==> config.mk <==
export PLATFORM = ihp-sg13g2
export DESIGN_NAME = velocity_bcd_encoder
export DESIGN_NICKNAME = d
export VERILOG_FILES = /design/src/rtl/velocity_bcd_encoder.sv
export SDC_FILE = /design/constraint.sdc
export NUM_CORES = 1
export LEC_CHECK = 0
export ABC_AREA = 1
export BUFFER_PORTS_ARGS = -buffer_cell sg13g2_buf_2
export CELL_PAD_IN_SITES_DETAIL_PLACEMENT = 1
export CELL_PAD_IN_SITES_GLOBAL_PLACEMENT = 1
export CORE_ASPECT_RATIO = 1.5
export CORE_MARGIN = 20
export CORE_UTILIZATION = 45
export DETAILED_ROUTE_END_ITERATION = 16
export HOLD_SLACK_MARGIN = 0.1
export PLACE_DENSITY = 0.92
export SKIP_CTS_REPAIR_TIMING = 1
export SYNTH_ARGS = -nofsm -noshare
export SYNTH_HDL_FRONTEND = slang
export SYNTH_SLANG_ARGS = --single-unit
==> constraint.sdc <==
create_clock -name i_clk -period 1 [get_ports i_clk]
set_input_delay 0.1 -clock i_clk [delete_from_list [all_inputs] [get_ports i_clk]]
set_output_delay 0.1 -clock i_clk [all_outputs]
set_load 0.01 [all_outputs]
==> src/rtl/velocity_bcd_encoder.sv <==
// velocity_bcd_encoder: signed fixed-point velocity to three BCD digits via iterative double-dabble
module velocity_bcd_encoder #(
  parameter int VEL_INT_W  = 4,
  parameter int VEL_FRAC_W = 6,
  parameter int DROP_W     = 3,
  parameter int OUT_W      = 7
) (
  input  logic                            i_clk,
  input  logic                            i_rst,
  input  logic                            i_start,
  input  logic [VEL_INT_W+VEL_FRAC_W-1:0] i_velocity,
  output logic                            o_busy,
  output logic                            o_valid,
  output logic [3:0]                      o_hundred,
  output logic [3:0]                      o_ten,
  output logic [3:0]                      o_one,
  output logic                            o_blank_hun,
  output logic                            o_blank_ten,
  output logic                            o_negative
);
  localparam int W  = VEL_INT_W + VEL_FRAC_W;
  localparam int SW = W + 1 - DROP_W;
  localparam logic [SW-1:0] DISP_MAX = SW'((1 << OUT_W) - 1);
  typedef enum logic [1:0] {IDLE, CONV, DONE} state_t;
  state_t state, state_n;
  logic [W:0] ext, mag;
  logic [SW-1:0] shifted;
  logic [OUT_W-1:0] disp, sr;
  logic [11:0] bcd, bcd_adj;
  logic [11+OUT_W:0] step;
  logic [3:0] cnt;
  logic neg, nz;
  // magnitude, drop, saturate, and the add-3 correction for the next shift
  always_comb begin
    ext     = {i_velocity[W-1], i_velocity};
    mag     = i_velocity[W-1] ? ~ext + 1'b1 : ext;
    shifted = SW'(mag >> DROP_W);
    disp    = shifted > DISP_MAX ? '1 : shifted[OUT_W-1:0];
    bcd_adj[11:8] = bcd[11:8] >= 4'd5 ? bcd[11:8] + 4'd3 : bcd[11:8];
    bcd_adj[7:4]  = bcd[7:4]  >= 4'd5 ? bcd[7:4]  + 4'd3 : bcd[7:4];
    bcd_adj[3:0]  = bcd[3:0]  >= 4'd5 ? bcd[3:0]  + 4'd3 : bcd[3:0];
    step    = {bcd_adj, sr} << 1;
  end
  // next state: IDLE -> CONV for OUT_W steps -> DONE -> IDLE
  always_comb begin
    state_n = state == IDLE ? (i_start ? CONV : IDLE)
            : state == CONV ? (cnt == 4'(OUT_W - 1) ? DONE : CONV)
            : IDLE;
  end
  // state register, conversion datapath and registered outputs
  always_ff @(posedge i_clk) begin
    if (i_rst) begin
      state       <= IDLE;
      sr          <= '0;
      bcd         <= '0;
      cnt         <= '0;
      neg         <= 1'b0;
      nz          <= 1'b0;
      o_valid     <= 1'b0;
      o_hundred   <= '0;
      o_ten       <= '0;
      o_one       <= '0;
      o_blank_hun <= 1'b1;
      o_blank_ten <= 1'b1;
      o_negative  <= 1'b0;
    end else begin
      state   <= state_n;
      o_valid <= 1'b0;
      if (state == IDLE && i_start) begin
        sr  <= disp;
        bcd <= '0;
        cnt <= '0;
        neg <= i_velocity[W-1];
        nz  <= disp != '0;
      end else if (state == CONV) begin
        {bcd, sr} <= step;
        cnt       <= cnt + 4'd1;
      end else if (state == DONE) begin
        o_hundred   <= bcd[11:8];
        o_ten       <= bcd[7:4];
        o_one       <= bcd[3:0];
        o_blank_hun <= bcd[11:8] == 4'd0;
        o_blank_ten <= bcd[11:4] == 8'd0;
        o_negative  <= neg && nz;
        o_valid     <= 1'b1;
      end
    end
  end
  assign o_busy = state != IDLE;
endmodule

==> qor.yml, run 1 <==
critical_path:
  start_kind: "register"
  critPathBufInv: 3
  r2r_slack_ns: 0.009
  r2r_end: "bcd[11]"
  crit_path_end_kind: "register"
  cp_slowest_cell: "dfrbpq_2"
  critical_path.max_stage_delay_ns: 0.20
  cp_top_family: "buffers and inverters"
  cp_cell_sequence: "buf_1 -> nor2_2 -> buf_2 -> buf_1 -> nand2_1 -> a221oi_1"
  crit_top_cell: "buf_1"
  cp_max_fo: 3
  cp.arrival_ns: 1.07
  reg2regPathDepth: 6
  timing.rr.start: "state[1]"
  worstPathRequired_ns: 1.08
  path_class: "register to register"
yosys:
  yosysWarnings: 1
  syn_area_um2: 3890
  synth_area_per_cell_um2: 15.6
  seq_area_frac_synth_pct: 54.2
  synth_seq_cells: 43
  synth.distinct_cells: 25
  postSynthCellCount: 249
floorplan:
  die_w_um: 116
  dieArea_um2: 17800
  initial_core_util_pct: 47.1
  ios: 30
  fp.dieH_um: 154
  core_um2: 8260
  num_rows: 29
  tap_cells: 0
final_layout:
  drive_above_1_share_pct: 20.4
  antenna_cells: 0
  nets: 363
  area_growth_pct: 25.2
timing:
  maxSlewHeadroom_pct: 92.5
  setup_violations: 0
  rsz0062_at_grt: "yes"
  final.min_clock_period_ns: 0.991
  setup_slack_ns: 0.00866
  drv_slew: 0
  tns_ns: 0
  hold_violations: 0
  drv_fanout: 0
  max_freq_ghz: 1.01
  fin_skew_ns: 0.00347
  worstMarginPinSlew_ns: 0.189
  timing.final.crit_share_pct: 99.1
detailed_routing:
  drtAntennaViolNets: 0
  metal4_length_um: 56
  firstDrtPassIters: 4
  routedLengthmetal2_um: 4590
  num_vias: 1866
  wl_per_cell_um: 20.8
  drt_iter0_drc: 99
  drt_wl_total_um: 7340
  metal3_length_um: 2690
  avgViaCountPerCell: 5.29
  route.detailed.drc: 0
clock_tree:
  cts_max_level: 3
  numCtsBuffers: 9
  cts_sinks: 43
  path_clk_slew_ns: 0.04
  worst_skew_pair.late_latency_ns: 0.23
  clockBufferDepth: 2
  root_buffer: "buf_4"
  cts_tree: "built"
place:
  dpl.hpwl_um: 5790
  portBuffers: 29
  gp_congestion: 0.516
  place_ws_ns: -0.0421
status:
  status: "finished clean"
global_route:
  overflow: 0
  antenna_found_initial: 0
  grt_pass1_vias: 1895
  grt_usage_pct: 5.89
  grt_pass1_wl_um: 11600
  grt_max_degree: 9
worst_hold_path:
  min_to: "sr[5]"
  hp-class: "input port to register"
  min_path_cells: 5
  hold_start: "i_velocity[8]"
power_and_ir_drop:
  p_total_w: 0.00350
  p_leak_nw: 191
  power.density_nw_per_um2: 719
  ir_drop_uv: 7550
run:
  drv_cap: 0
-- sequential cells by signal, summed over array words and instances, names as in the netlist --
register / flops
sr: 7
o_blank_hun: 1
o_valid: 1
bcd: 12
o_ten: 4
o_hundred: 4
neg: 1
o_blank_ten: 1
o_one: 4
o_negative: 1
cnt: 4
state: 2
nz: 1
-- through the flow --
stage | std cells | utilization [%] | cell area (um^2) | hold slack [ns]
2_1_floorplan | 291 | - | 4190 | 0.208
3_3_place_gp | 338 | 56.1 | 4630 | 0.279
3_5_place_dp | 338 | 56.1 | 4630 | 0.280
4_1_cts | 352 | 58.0 | 4790 | 0.0357
5_1_grt | 353 | 58.9 | 4870 | 0.170
6_report | 353 | 58.9 | 4870 | 0.162
-- Yosys cell counts (all sizes together) --
library cell / count / area (um^2)
dfrbpq: 43 / 2110
a21oi: 38 / 350
inv: 32 / 180
nand2: 27 / 207
o21ai: 25 / 227
nor2: 24 / 189
nand3: 15 / 136
buf: 9 / 76.2
nor3: 8 / 87.1
a22oi: 7 / 75.9
a221oi: 5 / 72.6
xnor2: 5 / 72.6
nand4: 4 / 43.5
nand2b: 3 / 27.2
nor2b: 2 / 21.8
and2: 1 / 9.07
tiehi: 1 / 7.26
-- cell families after synthesis --
| logic type | after synthesis | synth area share, % |
|---|---|---|
| AO/OA/AOI/OAI | 75 | 18.7 |
| XOR/XNOR | 5 | 1.87 |
| buffers and inverters | 41 | 6.58 |
| flip-flops | 43 | 54.2 |
| other | 1 | 0.187 |
| AND/OR/NAND/NOR | 84 | 18.5 |
-- routing by layer --
layer,part of all wire [%],vias to the layer above,track usage [%]
Metal1,-,1046,-
Metal2,63,808,17.9
Metal3,37,12,7.18
Metal4,0.76,0,0
Metal5,0,-,0
-- power breakdown --
group | switching, W | total, W | internal, W
registers | 0.0000299 | 0.00242 | 0.00239
clock network | 0.000391 | 0.000736 | 0.000346
logic | 0.000211 | 0.000342 | 0.000131
-- how the worst max path moves through the flow --
| stage | from | to | slack [ns] | depth (start not counted) |
|---|---|---|---|---|
| after global placement | i_velocity[2] | sr[4] | 0.003 | 8 |
| after CTS | state[1] | sr[3] | -0.04 | 8 |
| after detailed placement | i_velocity[2] | nz | -0.04 | 9 |
| final | state[1] | bcd[11] | 0.009 | 6 |
| after global routing | state[1] | cnt[3] | -0.06 | 7 |
| after floorplan | state[1] | nz | 0.08 | 10 |
-- layout make-up --
cell class | instances | area (um^2)
Tie cell | 43 | 312
Clock buffer | 9 | 131
Clock inverter | 5 | 27.2
Timing Repair Buffer | 57 | 562
Multi-Input combinational cell | 164 | 1540
Inverter | 32 | 187
Fill cell | 603 | 3390
Sequential cell | 43 | 2110
-- layout by cell type, fill, tap and decap left out --
cell           synthesis  routed
buf_1                  6      14
dlygate4sd3_1          0       1
inv_1                 31      34
inv_2                  0       1
buf_8                  0       4
nand3_1               15      15
nand2_2                3       5
and2_1                 1       1
a21oi_1               37      37
nor2b_1                1       1
nand2_1               24      22
dfrbpq_1              43      41
nor2b_2                1       1
a22oi_1                7       7
buf_4                  1      10
nor2_2                 4       7
o21ai_1               25      25
inv_4                  1       2
nand2b_1               3       3
a21oi_2                1       1
tiehi                  1      43
nand4_1                4       4
nor3_2                 2       2
nor3_1                 6       6
buf_2                  2      37
nor2_1                20      17
dfrbpq_2               0       2
a221oi_1               5       5
xnor2_1                5       5
-- worst reg2reg max path: stages (launching register included) --
cell and delay, ns:
dfrbpq_2 0.20, buf_1 0.08, nor2_2 0.09, buf_2 0.12, buf_1 0.12, nand2_1 0.07, a221oi_1 0.16
No activity file was read; power rests on OpenSTA's default activity.
==> run 2: changes to the inputs <==
BUFFER_PORTS_ARGS = -buffer_cell sg13g2_buf_4   (was -buffer_cell sg13g2_buf_2)
CELL_PAD_IN_SITES_DETAIL_PLACEMENT = not set   (was 1)
CELL_PAD_IN_SITES_GLOBAL_PLACEMENT = not set   (was 1)
CORE_UTILIZATION = 57   (was 45)
==> qor.yml, run 2 (synthesized netlist as in run 1, its figures left out) <==
status:
  status: "finished clean"  # unchanged
place:
  dp.cells: 336  # was 338
  dpl.hpwl_um: 5420  # was 5790 um
  gp_congestion: 0.498  # was 0.516
  place_ws_ns: 0.000479  # was -0.0421 ns
  portBuffers: 29  # unchanged
floorplan:
  core_um2: 6600  # was 8260 um^2
  tap_cells: 0  # unchanged
  dieArea_um2: 15200  # was 17800 um^2
  initial_core_util_pct: 58.9  # was 47.1%
  fp.dieH_um: 141  # was 154 um
  num_rows: 26  # was 29
  ios: 30  # unchanged
  die_w_um: 107  # was 116 um
critical_path:
  path_class: "register to register"  # unchanged
  crit_path_end_kind: "register"  # unchanged
  cp_slowest_cell: "dfrbpq_2"  # unchanged
  cp_max_fo: 2  # was 3
  critPathBufInv: 1  # was 3
  cp.arrival_ns: 1.07  # about the same
  start_kind: "register"  # unchanged
  crit_top_cell: "nand2_2"  # was buf_1
  cp_cell_sequence: "inv_4 -> nand2_2 -> nor2b_2 -> nand2_2 -> nor2_2 -> nand2_2 -> nor2_2 -> nand3_1 -> nor3_2 -> nor2b_1"  # was buf_1 -> nor2_2 -> buf_2 -> buf_1 -> nand2_1 -> a221oi_1
  critical_path.max_stage_delay_ns: 0.20  # about the same
  worstPathRequired_ns: 1.11  # was 1.08 ns
  cp_top_family: "simple AND/OR/NAND/NOR gates"  # was buffers and inverters
clock_tree:
  numCtsBuffers: 9  # unchanged
  cts_tree: "built"  # unchanged
  cts_max_level: 3  # unchanged
  worst_skew_pair.late_latency_ns: 0.23  # about the same
  clockBufferDepth: 2  # unchanged
  root_buffer: "buf_4"  # unchanged
  cts_sinks: 43  # unchanged
  path_clk_slew_ns: 0.05  # was 0.04 ns
worst_hold_path:
  hp-class: "input port to register"  # unchanged
final_layout:
  layout_commonest_cell: "tiehi"  # unchanged
  nets: 363  # unchanged
  antenna_cells: 0  # unchanged
  reg_top3: "bcd (12), sr (7)"  # unchanged
  drive_above_1_share_pct: 20.1  # was 20.4%
  layout.cells.non_filler: 353  # unchanged
  post-route-util_pct: 75.8  # was 58.9%
  largest_register_ff_count: 12  # unchanged
  fillers: 295  # was 603
  regMostFlops: "bcd"  # unchanged
  final_cell_mix: "tiehi (43), buf_4 (42), dfrbpq_1 (41)"  # was tiehi (43), dfrbpq_1 (41), a21oi_1 (37), buf_2 (37), inv_1 (34)
  area_growth_pct: 28.7  # was 25.2%
timing:
  drv_slew: 0  # unchanged
  drv_fanout: 0  # unchanged
  maxSlewHeadroom_pct: 92.8  # was 92.5%
  tns_ns: 0  # unchanged
  rsz0062_at_grt: "yes"  # unchanged
  timing.final.crit_share_pct: 95.5  # was 99.1%
  worstMarginPinSlew_ns: 0.180  # was 0.189 ns
  final.min_clock_period_ns: 0.955  # was 0.991 ns
  fin_skew_ns: 0.00464  # was 0.00347 ns
  setup_slack_ns: 0.0445  # was 0.00866 ns
  hold_violations: 0  # unchanged
  setup_violations: 0  # unchanged
  max_freq_ghz: 1.05  # was 1.01 GHz
global_route:
  overflow: 0  # unchanged
  grt_max_degree: 9  # unchanged
  grt_pass1_vias: 1900  # was 1895
  antenna_found_initial: 0  # unchanged
  grt_pass1_wl_um: 11300  # was 11600 um
  grt_usage_pct: 6.89  # was 5.89%
detailed_routing:
  drt_wl_total_um: 6910  # was 7340 um
  drtAntennaViolNets: 0  # unchanged
  drt_iter0_drc: 130  # was 99
  route.detailed.drc: 0  # unchanged
  avgViaCountPerCell: 5.45  # was 5.29
  firstDrtPassIters: 4  # unchanged
  wl_per_cell_um: 19.6  # was 20.8 um
  num_vias: 1925  # was 1866
run:
  drv_cap: 0  # unchanged
power_and_ir_drop:
  p_leak_nw: 130  # was 191 nW
  ir_drop_uv: 9470  # was 7550 uV
  power.density_nw_per_um2: 697  # was 719 nW/um^2
## run 2: metal layers
layer   wire (um)  part of all wire (%)  vias up  GRT usage, %
Metal2       3970                    57      830          19.5
Metal1          -                     -     1040             -
Metal4        336                   4.9        0             0
Metal5          0                     0        -             0
Metal3       2610                    38       55          9.24
## run 2: power breakdown
group | switching (W) | internal (W)
Combinational | 0.000206 | 0.000130
Sequential | 0.0000289 | 0.00239
Clock | 0.000386 | 0.000346
Total | 0.000620 | 0.00287
## run 2: final timing paths
kind	from	to	slack, ns	cells past startpoint
setup / recovery	state[0]	nz	0.04	10
hold reg to reg	o_hundred[3]	o_hundred[3]	0.30	2
setup reg to reg	state[0]	nz	0.04	10
hold / removal	i_velocity[9]	neg	0.11	3
## run 2: metrics by stage
stage / hold WS, ns / power (W) / instance area (um^2)
5_1_grt: 0.117 / 0.00361 / 5010
4_1_cts: 0.0267 / 0.00348 / 4920
3_5_place_dp: 0.272 / 0.00276 / 4770
6_report: 0.112 / 0.00349 / 5010
3_3_place_gp: 0.261 / 0.00275 / 4770
2_1_floorplan: 0.208 / 0.00264 / 4190
## run 2: final cells by class
cell class	count	area [um^2]	area share, %
Sequential cell	43	2110	42.2
Multi-Input combinational cell	164	1550	31.0
Timing Repair Buffer	57	686	13.7
Tie cell	43	312	6.23
Inverter	32	191	3.81
Clock buffer	9	131	2.61
Clock inverter	5	27.2	0.544
## run 2: worst min-delay path, cell delays in order
cell and delay (ns):
buf_4 0.07, inv_1 0.07, a21oi_1 0.06
==> run 3: changes to the inputs <==
clock period = 0.95 ns   (was 1 ns; I/O delays follow)
==> qor.yml, run 3 (synthesized netlist as in run 1, its figures left out) <==
status:
  status: "finished, violations left"  # was finished clean
  violations: "negative setup slack"
final_layout:
  layout_commonest_cell: "tiehi"  # unchanged
  final_cell_area_um2: 5180  # was 5010 um^2
  regMostFlops: "bcd"  # unchanged
  multi_input_area_um2: 1560  # was 1550 um^2
  regArea_um2: 2110  # about the same
  reg_top3: "bcd (12), sr (7)"  # unchanged
  fillers: 277  # was 295
  drive_above_1_share_pct: 21.1  # was 20.1%
  final_cell_mix: "tiehi (43), dfrbpq_1 (42), buf_4 (40)"  # was tiehi (43), buf_4 (42), dfrbpq_1 (41)
  largest_register_ff_count: 12  # unchanged
  nets: 375  # was 363
  area_growth_pct: 33.1  # was 28.7%
  antenna_cells: 0  # unchanged
floorplan:
  fp.dieH_um: 141  # unchanged
  tap_cells: 0  # unchanged
  die_w_um: 107  # unchanged
  core_um2: 6600  # unchanged
  dieArea_um2: 15200  # unchanged
  ios: 30  # unchanged
  num_rows: 26  # unchanged
  initial_core_util_pct: 58.9  # unchanged
timing:
  worstMarginPinSlew_ns: 0.183  # was 0.180 ns
  fin_skew_ns: 0.00571  # was 0.00464 ns
  hold_violations: 0  # unchanged
  timing.final.crit_share_pct: 105  # was 95.5%
  rsz0062_at_grt: "yes"  # unchanged
  max_freq_ghz: 1.00  # was 1.05 GHz
  final.min_clock_period_ns: 0.998  # was 0.955 ns
  maxSlewHeadroom_pct: 92.7  # was 92.8%
  drv_fanout: 0  # unchanged
  setup_slack_ns: -0.0484  # was 0.0445 ns
  setup_violations: 2  # was 0
  drv_slew: 0  # unchanged
worst_hold_path:
  min_path_cells: 3  # unchanged
  min_to: "neg"  # unchanged
  hp-class: "input port to register"  # unchanged
  hold_start: "i_velocity[9]"  # unchanged
clock_tree:
  path_clk_slew_ns: 0.05  # about the same
  clockBufferDepth: 2  # unchanged
  cts_tree: "built"  # unchanged
  cts_sinks: 43  # unchanged
  numCtsBuffers: 9  # unchanged
  worst_skew_pair.late_latency_ns: 0.22  # was 0.23 ns
  cts_max_level: 3  # unchanged
  root_buffer: "buf_4"  # unchanged
power_and_ir_drop:
  p_leak_nw: 123  # was 130 nW
  p_total_w: 0.00373  # was 0.00349 W
  ir_drop_uv: 14100  # was 9470 uV
  power.density_nw_per_um2: 720  # was 697 nW/um^2
global_route:
  grt_max_degree: 9  # unchanged
  grt_usage_pct: 6.54  # was 6.89%
  grt_pass1_vias: 1862  # was 1900
  antenna_found_initial: 0  # unchanged
  grt_pass1_wl_um: 10800  # was 11300 um
  overflow: 0  # unchanged
detailed_routing:
  metal3_length_um: 2740  # was 2610 um
  firstDrtPassIters: 4  # unchanged
  avgViaCountPerCell: 5.70  # was 5.45
  num_vias: 2082  # was 1925
  metal4_length_um: 464  # was 336 um
  top_layer_used: "Metal4"  # unchanged
  drtAntennaViolNets: 0  # unchanged
  routedLengthmetal2_um: 4060  # was 3970 um
  route.detailed.drc: 0  # unchanged
  drt_wl_total_um: 7270  # was 6910 um
  wl_per_cell_um: 19.9  # was 19.6 um
  drt_iter0_drc: 178  # was 130
critical_path:
  critical_path.max_stage_delay_ns: 0.19  # was 0.20 ns
  reg2regPathDepth: 7  # was 10
  worstPathRequired_ns: 1.05  # was 1.11 ns
  cp_top_family: "simple AND/OR/NAND/NOR gates"  # unchanged
  cp_cell_sequence: "buf_1 -> nor2_2 -> inv_2 -> nor2_2 -> nand3_1 -> buf_1 -> a21oi_1"  # was inv_4 -> nand2_2 -> nor2b_2 -> nand2_2 -> nor2_2 -> nand2_2 -> nor2_2 -> nand3_1 -> nor3_2 -> nor2b_1
  r2r_end: "cnt[3]"  # was nz
  start_kind: "register"  # unchanged
  timing.rr.start: "state[1]"  # was state[0]
  cp_max_fo: 5  # was 2
  crit_path_end_kind: "register"  # unchanged
  path_class: "register to register"  # unchanged
  critPathBufInv: 3  # was 1
  cp.arrival_ns: 1.10  # was 1.07 ns
  cp_slowest_cell: "dfrbpq_1"  # was dfrbpq_2
  r2r_slack_ns: -0.05  # was 0.04 ns
place:
  portBuffers: 29  # unchanged
  place_ws_ns: -0.0839  # was 0.000479 ns
  dpl.hpwl_um: 5170  # was 5420 um
  place_area_um2: 4800  # was 4770 um^2
  gp_congestion: 0.500  # was 0.498
run:
  drv_cap: 0  # unchanged
-- run 3: changes by cell type in the layout (fill, tap and decap cells not counted), moves of 2 or more --
cell    delta
inv_1      -2
buf_1      +8
nor3_2     +2
nor3_1     -2
buf_8      +5
inv_2      +2
buf_4      -2
-- run 3: power by group --
| group | total [W] | internal (W) | switching [W] |
|---|---|---|---|
| clock | 0.000765 | 0.000364 | 0.000401 |
| combinational | 0.000411 | 0.000174 | 0.000237 |
| sequential | 0.00255 | 0.00252 | 0.0000331 |
| total | 0.00373 | 0.00306 | 0.000671 |
-- run 3: worst register-to-register path: cells and delay by family (launching register included) --
family | cells | stage delay (ns)
DFF | 1 | 0.19
buffers and inverters | 3 | 0.24
AOI/OAI and AO/OA | 1 | 0.08
and+or+nand+nor | 3 | 0.36
-- run 3: metrics by stage --
step / setup TNS [ns] / utilization, % / std cells / hold slack, ns
after floorplan: 0 / - / 291 / 0.203
after global placement: -0.0415 / 72.7 / 341 / 0.262
after detailed placement: -0.300 / 72.7 / 341 / 0.264
after CTS: -0.355 / 75.1 / 355 / 0.0172
after global routing: -1.06 / 78.4 / 365 / 0.108
final: -0.0832 / 78.4 / 365 / 0.121
-- run 3: area by class of cell --
type                       count  area share (%)
tie                           43            6.03
clock inverter                 5           0.526
clock buffer                   9            2.52
multi-input combinational    164            30.2
inverter                      32            3.75
timing repair buffer          69            16.3
sequential                    43            40.7
-- run 3: how the worst max path moves through the flow --
stage,to,cells past startpoint,start,slack [ns]
2_1_floorplan,nz,10,state[1],0.03
3_3_place_gp,nz,10,state[0],-0.03
3_5_place_dp,nz,9,i_velocity[2],-0.08
4_1_cts,nz,10,state[0],-0.06
5_1_grt,cnt[3],7,state[1],-0.11
6_report,cnt[3],7,state[1],-0.05
-- run 3: metal layers --
metal,track usage [%],up-vias
Metal3,8.67,84
Metal4,0,0
Metal5,0,-
Metal2,18.6,932
Metal1,-,1066
